**config.mk**
```make
export PLATFORM = asap7
export DESIGN_NAME = fp4mac_axil_master
export DESIGN_NICKNAME = d
export VERILOG_FILES = /design/src/rtl/fp4mac_axil_master.sv
export SDC_FILE = /design/constraint.sdc
export NUM_CORES = 1
export LEC_CHECK = 0
export ABC_AREA = 1
export BUFFER_PORTS_ARGS = -buffer_cell BUFx2_ASAP7_75t_R
export CAP_MARGIN = 20
export CORE_AREA = 1 1 9.8 10
export CORNER = BC
export CTS_BUF_LIST = BUFx4_ASAP7_75t_R
export DETAILED_ROUTE_END_ITERATION = 10
export DIE_AREA = 0 0 10.8 11
export PLACE_DENSITY = 0.92
export SYNTH_ARGS = -nofsm -noshare
export SYNTH_HDL_FRONTEND = slang
export SYNTH_SLANG_ARGS = --single-unit
```
**constraint.sdc**
```tcl
# times in ps, capacitances in fF
create_clock -name m_axi_aclk -period 453 [get_ports m_axi_aclk]
set_clock_uncertainty 10 [all_clocks]
set_input_delay 45.3 -clock m_axi_aclk [delete_from_list [all_inputs] [get_ports m_axi_aclk]]
set_output_delay 45.3 -clock m_axi_aclk [all_outputs]
set_load 1 [all_outputs]
```
**src/rtl/fp4mac_axil_master.sv**
```systemverilog
// AXI-Lite initiator turning FP4 MAC commands into register writes plus result polling.
// Command accepted only in IDLE; each beat waits on its slave handshake; response held until consumed.
module fp4mac_axil_master #(
  parameter logic [31:0] ADDR_BASE = 32'h0000_0000,
  parameter int          POLL_MAX  = 16
) (
  input  logic        m_axi_aclk,
  input  logic        m_axi_aresetn,
  input  logic        i_cmd_valid,
  output logic        o_cmd_ready,
  input  logic [3:0]  i_cmd_a,
  input  logic [3:0]  i_cmd_b,
  input  logic        i_cmd_clr,
  input  logic        i_cmd_read,
  output logic        o_rsp_valid,
  input  logic        i_rsp_ready,
  output logic [3:0]  o_rsp_data,
  output logic        o_rsp_err,
  output logic [31:0] m_axi_awaddr,
  output logic        m_axi_awvalid,
  input  logic        m_axi_awready,
  output logic [31:0] m_axi_wdata,
  output logic [3:0]  m_axi_wstrb,
  output logic        m_axi_wvalid,
  input  logic        m_axi_wready,
  input  logic [1:0]  m_axi_bresp,
  input  logic        m_axi_bvalid,
  output logic        m_axi_bready,
  output logic [31:0] m_axi_araddr,
  output logic        m_axi_arvalid,
  input  logic        m_axi_arready,
  input  logic [31:0] m_axi_rdata,
  input  logic [1:0]  m_axi_rresp,
  input  logic        m_axi_rvalid,
  output logic        m_axi_rready
);

  localparam logic [7:0] PMAX = 8'(POLL_MAX);

  typedef enum logic [2:0] {IDLE, WR, WR_RESP, RD_ADDR, RD_DATA, RSP} state_t;

  state_t      state, state_nxt;
  logic [3:0]  a_q, b_q;
  logic        read_q;
  logic [2:0]  step;
  logic        aw_done, w_done;
  logic [7:0]  poll_cnt;
  logic [3:0]  rsp_data_q;
  logic        rsp_err_q;
  logic [31:0] wr_off, wr_dat;

  logic cmd_hs, aw_hs, w_hs, b_hs, r_hs, wr_both, last_step, poll_last, rd_stop;
  logic unused_rdata;

  assign cmd_hs    = i_cmd_valid && o_cmd_ready;
  assign aw_hs     = m_axi_awvalid && m_axi_awready;
  assign w_hs      = m_axi_wvalid && m_axi_wready;
  assign b_hs      = m_axi_bvalid && m_axi_bready;
  assign r_hs      = m_axi_rvalid && m_axi_rready;
  assign wr_both   = (aw_done || aw_hs) && (w_done || w_hs);
  assign last_step = (step == 3'd5);
  assign poll_last = ((poll_cnt + 8'd1) == PMAX);
  assign rd_stop   = (m_axi_rresp != 2'b00) || m_axi_rdata[31] || poll_last;

  assign m_axi_wstrb  = 4'hF;
  assign o_rsp_data   = rsp_data_q;
  assign o_rsp_err    = rsp_err_q;
  assign unused_rdata = ^m_axi_rdata[30:4];

  // Write list: steps 0/1 pulse the accumulator clear, 2/3 load operands, 4/5 pulse start.
  always_comb begin
    wr_off = 32'h0;
    wr_dat = 32'h0;
    case (step)
      3'd0:    wr_dat = 32'h2;
      3'd2:    begin wr_off = 32'h4; wr_dat = {28'b0, a_q}; end
      3'd3:    begin wr_off = 32'h8; wr_dat = {28'b0, b_q}; end
      3'd4:    wr_dat = 32'h1;
      default: wr_dat = 32'h0;
    endcase
  end

  always_ff @(posedge m_axi_aclk or negedge m_axi_aresetn) begin
    if (!m_axi_aresetn) state <= IDLE;
    else                state <= state_nxt;
  end

  always_comb begin
    state_nxt = state;
    case (state)
      IDLE:    if (i_cmd_valid) state_nxt = WR;
      WR:      if (wr_both) state_nxt = WR_RESP;
      WR_RESP: if (m_axi_bvalid) begin
                 if (m_axi_bresp != 2'b00) state_nxt = RSP;
                 else if (!last_step)      state_nxt = WR;
                 else                      state_nxt = read_q ? RD_ADDR : RSP;
               end
      RD_ADDR: if (m_axi_arready) state_nxt = RD_DATA;
      RD_DATA: if (m_axi_rvalid) state_nxt = rd_stop ? RSP : RD_ADDR;
      RSP:     if (i_rsp_ready) state_nxt = IDLE;
      default: state_nxt = IDLE;
    endcase
  end

  always_comb begin
    o_cmd_ready   = 1'b0;
    o_rsp_valid   = 1'b0;
    m_axi_awvalid = 1'b0;
    m_axi_awaddr  = 32'h0;
    m_axi_wvalid  = 1'b0;
    m_axi_wdata   = 32'h0;
    m_axi_bready  = 1'b0;
    m_axi_arvalid = 1'b0;
    m_axi_araddr  = 32'h0;
    m_axi_rready  = 1'b0;
    case (state)
      IDLE:    o_cmd_ready = 1'b1;
      WR:      begin
                 m_axi_awvalid = !aw_done;
                 m_axi_wvalid  = !w_done;
                 m_axi_awaddr  = ADDR_BASE + wr_off;
                 m_axi_wdata   = wr_dat;
               end
      WR_RESP: m_axi_bready = 1'b1;
      RD_ADDR: begin
                 m_axi_arvalid = 1'b1;
                 m_axi_araddr  = ADDR_BASE + 32'h0C;
               end
      RD_DATA: m_axi_rready = 1'b1;
      RSP:     o_rsp_valid = 1'b1;
      default: o_cmd_ready = 1'b0;
    endcase
  end

  always_ff @(posedge m_axi_aclk or negedge m_axi_aresetn) begin
    if (!m_axi_aresetn) begin
      a_q        <= 4'h0;
      b_q        <= 4'h0;
      read_q     <= 1'b0;
      step       <= 3'd0;
      aw_done    <= 1'b0;
      w_done     <= 1'b0;
      poll_cnt   <= 8'd0;
      rsp_data_q <= 4'h0;
      rsp_err_q  <= 1'b0;
    end else begin
      case (state)
        IDLE: if (cmd_hs) begin
                a_q        <= i_cmd_a;
                b_q        <= i_cmd_b;
                read_q     <= i_cmd_read;
                step       <= i_cmd_clr ? 3'd0 : 3'd2;
                aw_done    <= 1'b0;
                w_done     <= 1'b0;
                poll_cnt   <= 8'd0;
                rsp_data_q <= 4'h0;
                rsp_err_q  <= 1'b0;
              end
        WR: if (wr_both) begin
              aw_done <= 1'b0;
              w_done  <= 1'b0;
            end else begin
              if (aw_hs) aw_done <= 1'b1;
              if (w_hs)  w_done  <= 1'b1;
            end
        WR_RESP: if (b_hs) begin
                   if (m_axi_bresp != 2'b00) rsp_err_q <= 1'b1;
                   else if (!last_step)      step <= step + 3'd1;
                 end
        RD_DATA: if (r_hs) begin
                   rsp_data_q <= m_axi_rdata[3:0];
                   poll_cnt   <= poll_cnt + 8'd1;
                   // A set valid bit wins over the poll limit on the final read.
                   if ((m_axi_rresp != 2'b00) || (!m_axi_rdata[31] && poll_last))
                     rsp_err_q <= 1'b1;
                 end
        default: ;
      endcase
    end
  end

endmodule

```
==> results.md <==
* Register area share after synthesis at 33.30%
* Post_cts resized at 0
* Chip width at 10.80 um
* Worst rel slew slack at 69.61%
* Root Buffer: BUFx4
* Endpoints failing hold at 0
* R2R setup slack at 205 ps
* Fin nets at 429
* Worst Path Max Fanout at 11
* Number of global-route vias before repair at 2402
* Num CTS Buffers at 5
* Clk Latency, worst-skew pair at 41 ps
* Detailed Route WL at 665 um
* Startpoint types: register
* Largest net degree at the start of global routing at 31
* Starting Density at 43.81%
* Routability-driven placement congestion ratio at between 0.5 and 0.6
* Critical Path Sink Type: output port
* Power Density at 14070 nW/um^2
* Die Height at 11 um
* Worst hold stages at 2
* Post-detail-place hpwl at 547.9 um
* Port bufs at 47
* M4 wire length at 132 um
* Slowest CP cell: DFFASRHQNx1
* CP Data Arrival Time at approximately 240 ps
* DP Worst Slack at around 210 ps
* 1st-pass router iterations at 4
* Post-synthesis cell area at 34.15 sq um
* RR Startpoint: state[0]
* Cells after Synth at 300
* Max cap viols at 0
* Fin crit share at between 60 and 70%
* Asr flop ratio synth at 100.0%
* Worst hold path class: input port to register
* Drt wl/cell at about 1.5 um
* Worst R2R End: state[2]
* Worst-path cell chain: INVx1 > AND3x1 > AND2x2 > AO32x1 > BUFx2
* CORE AREA at 77.94 sq um
* Total GRT Usage at 6.955%
* Slew Viols, Final at 0
* Final setup fails at 0
* CP max stage delay at a little under 60 ps
* Die area at roughly 120 sq um
* Num rows at 33
* PnR worst setup slack at 161.0 ps
* Clk sinks at 30
* Slew @ Worst Pin at 97.24 ps
* CTS HTree Levels at 2
* Vias per cell at 5.497
* Syn Area/Cell at 0.1138 sq um
* Global-route wire length before repair at 1068 um
* Share of cells above drive strength 1 at ~22%
* WL M3 at 275 um
* Post-synth cell types at 33
* Synth warnings at 1
* R2R cell count at 7
* Ys flop type: DFFASRHQNx1
* Gr ovfl total at 0
* DR vias at 2424
* Lkg Pwr at 16.01 nW
* Outcome: complete, no violations
* Hold bufs inserted after CTS at 0
* Area Overhead vs Synth at 11.32%
* Initial DRC Count at 43
* TNS Setup at 0 ps
* Worst setup startpoint: state[0]
* VDD IR max at 0.003294 V
* Min-Delay Endpoint: o_rsp_data[0]
* Post-synthesis register bit count at 30
* Clock-pin slew on the worst setup and hold paths at 15 ps
* Crit path kind: register to output port
* Post-CTS setup buffers at 0
* I/O Pins at 167
* Bufs on Longest Clock Path at 2
* Crit path max-delay family: simple AND/OR/NAND/NOR gates
* Antenna cells at 0
* Max Fclk at between 3000 and 4000 MHz
* TritonCTS clock tree: built
* HP Start: m_axi_rdata[0]
* Critical Path RT at between 300 and 400 ps
* Drc violations at 0
* DRT M2 WL at 200 um
* Post-route ant nets at 0
* Minimum clock period at between 200 and 300 ps
* RSZ-0062 raised after global routing: false
* Crit path buf inv count at 2
## how the worst max path moves through the flow
stage	cells past startpoint	to	slack (ps)
after floorplan	5	m_axi_wdata[1]	236
after global placement	5	m_axi_wdata[1]	212
after detailed placement	7	state[2]	211
after CTS	5	m_axi_wdata[2]	165
after global routing	5	m_axi_wdata[2]	155
final	5	m_axi_wdata[2]	161
## cells in the mapped netlist, types with 2 or more instances
master,n,area share (%)
AO22x1,8,3.1
NOR2x1,10,2.6
OR4x1,5,1.5
BUFx2,98,21
AO32x1,4,1.4
XOR2x2,2,0.94
AOI21x1,8,2.7
NOR3x1,3,1.4
INVx4,2,0.51
OAI21x1,10,3.4
DFFASRHQNx1,30,33
AND3x1,21,5.4
NAND2x2,3,1.3
NAND2x1,16,4.1
OA21x2,6,1.8
AO21x1,16,4.1
INVx1,34,4.4
BUFx6f,2,0.85
AND2x2,8,2.0
## per-stage QoR
stage / hold slack (ps) / utilization, % / power [mW] / instance area [sq um] / std cells
4_1_cts: 6.263 / 48.77 / 0.5340 / 38.01 / 441
3_3_place_gp: 30.38 / 47.87 / 0.4642 / 37.31 / 433
5_1_grt: 5.719 / 48.77 / 0.5570 / 38.01 / 441
2_1_floorplan: 18.40 / - / 0.4442 / 39.40 / 420
6_report: 6.568 / 48.77 / 0.5349 / 38.01 / 441
3_5_place_dp: 30.09 / 47.87 / 0.4696 / 37.31 / 433
## layer usage
layer / part of all wire [%] / vias to the layer above / track usage (%)
M1: - / 899 / -
M2: 30 / 1196 / 13.96
M3: 41 / 257 / 11.61
M4: 20 / 72 / 5.079
M5: 8.6 / 0 / 4.269
M6: 0 / 0 / 0
M7: 0 / - / 0
## state kept, by name (all words and copies together) (netlist names)
| signal | cells |
|---|---|
| poll_cnt | 8 |
| state | 3 |
| read_q | 1 |
| step | 3 |
| o_rsp_err | 1 |
| b_q | 4 |
| a_q | 4 |
| aw_done | 1 |
| o_rsp_data | 4 |
| w_done | 1 |
## layout by cell type (no fill, tap or decap), drive strengths merged, types with 8 or more instances in the layout
cell type	n
NOR2	11
TIEHI	34
AO21	16
AND3	21
TIELO	88
AO22	9
AOI21	8
OAI21	10
DFFASRHQN	30
NAND2	19
AND2	8
INV	42
BUF	52
## cells by family after synthesis
kind of cell	count (synthesis)	synth area share, %
compound gates	56	18.10
xor+xnor	3	1.409
buf+inv	139	27.33
flops	30	33.30
other cells	2	0.2562
simple gates	70	19.60
## cell type report
cell class	count	area [sq um]
tap	66	1.925
clock inverter	3	0.1895
sequential	30	11.37
multi-input combinational	129	13.36
timing repair buffer	47	3.426
clock buffer	5	0.5103
inverter	39	1.895
fill	406	39.93
tie	122	5.336
## power breakdown
| group | leakage (nW) | switching (mW) | internal (mW) |
|---|---|---|---|
| Combinational | 12.2 | 0.167 | 0.121 |
| Clock | 0.495 | 0.0369 | 0.0289 |
| Sequential | 3.30 | 0.0383 | 0.143 |
| Total | 16.0 | 0.242 | 0.293 |
Note: power is estimated with default switching activity, not from simulation.
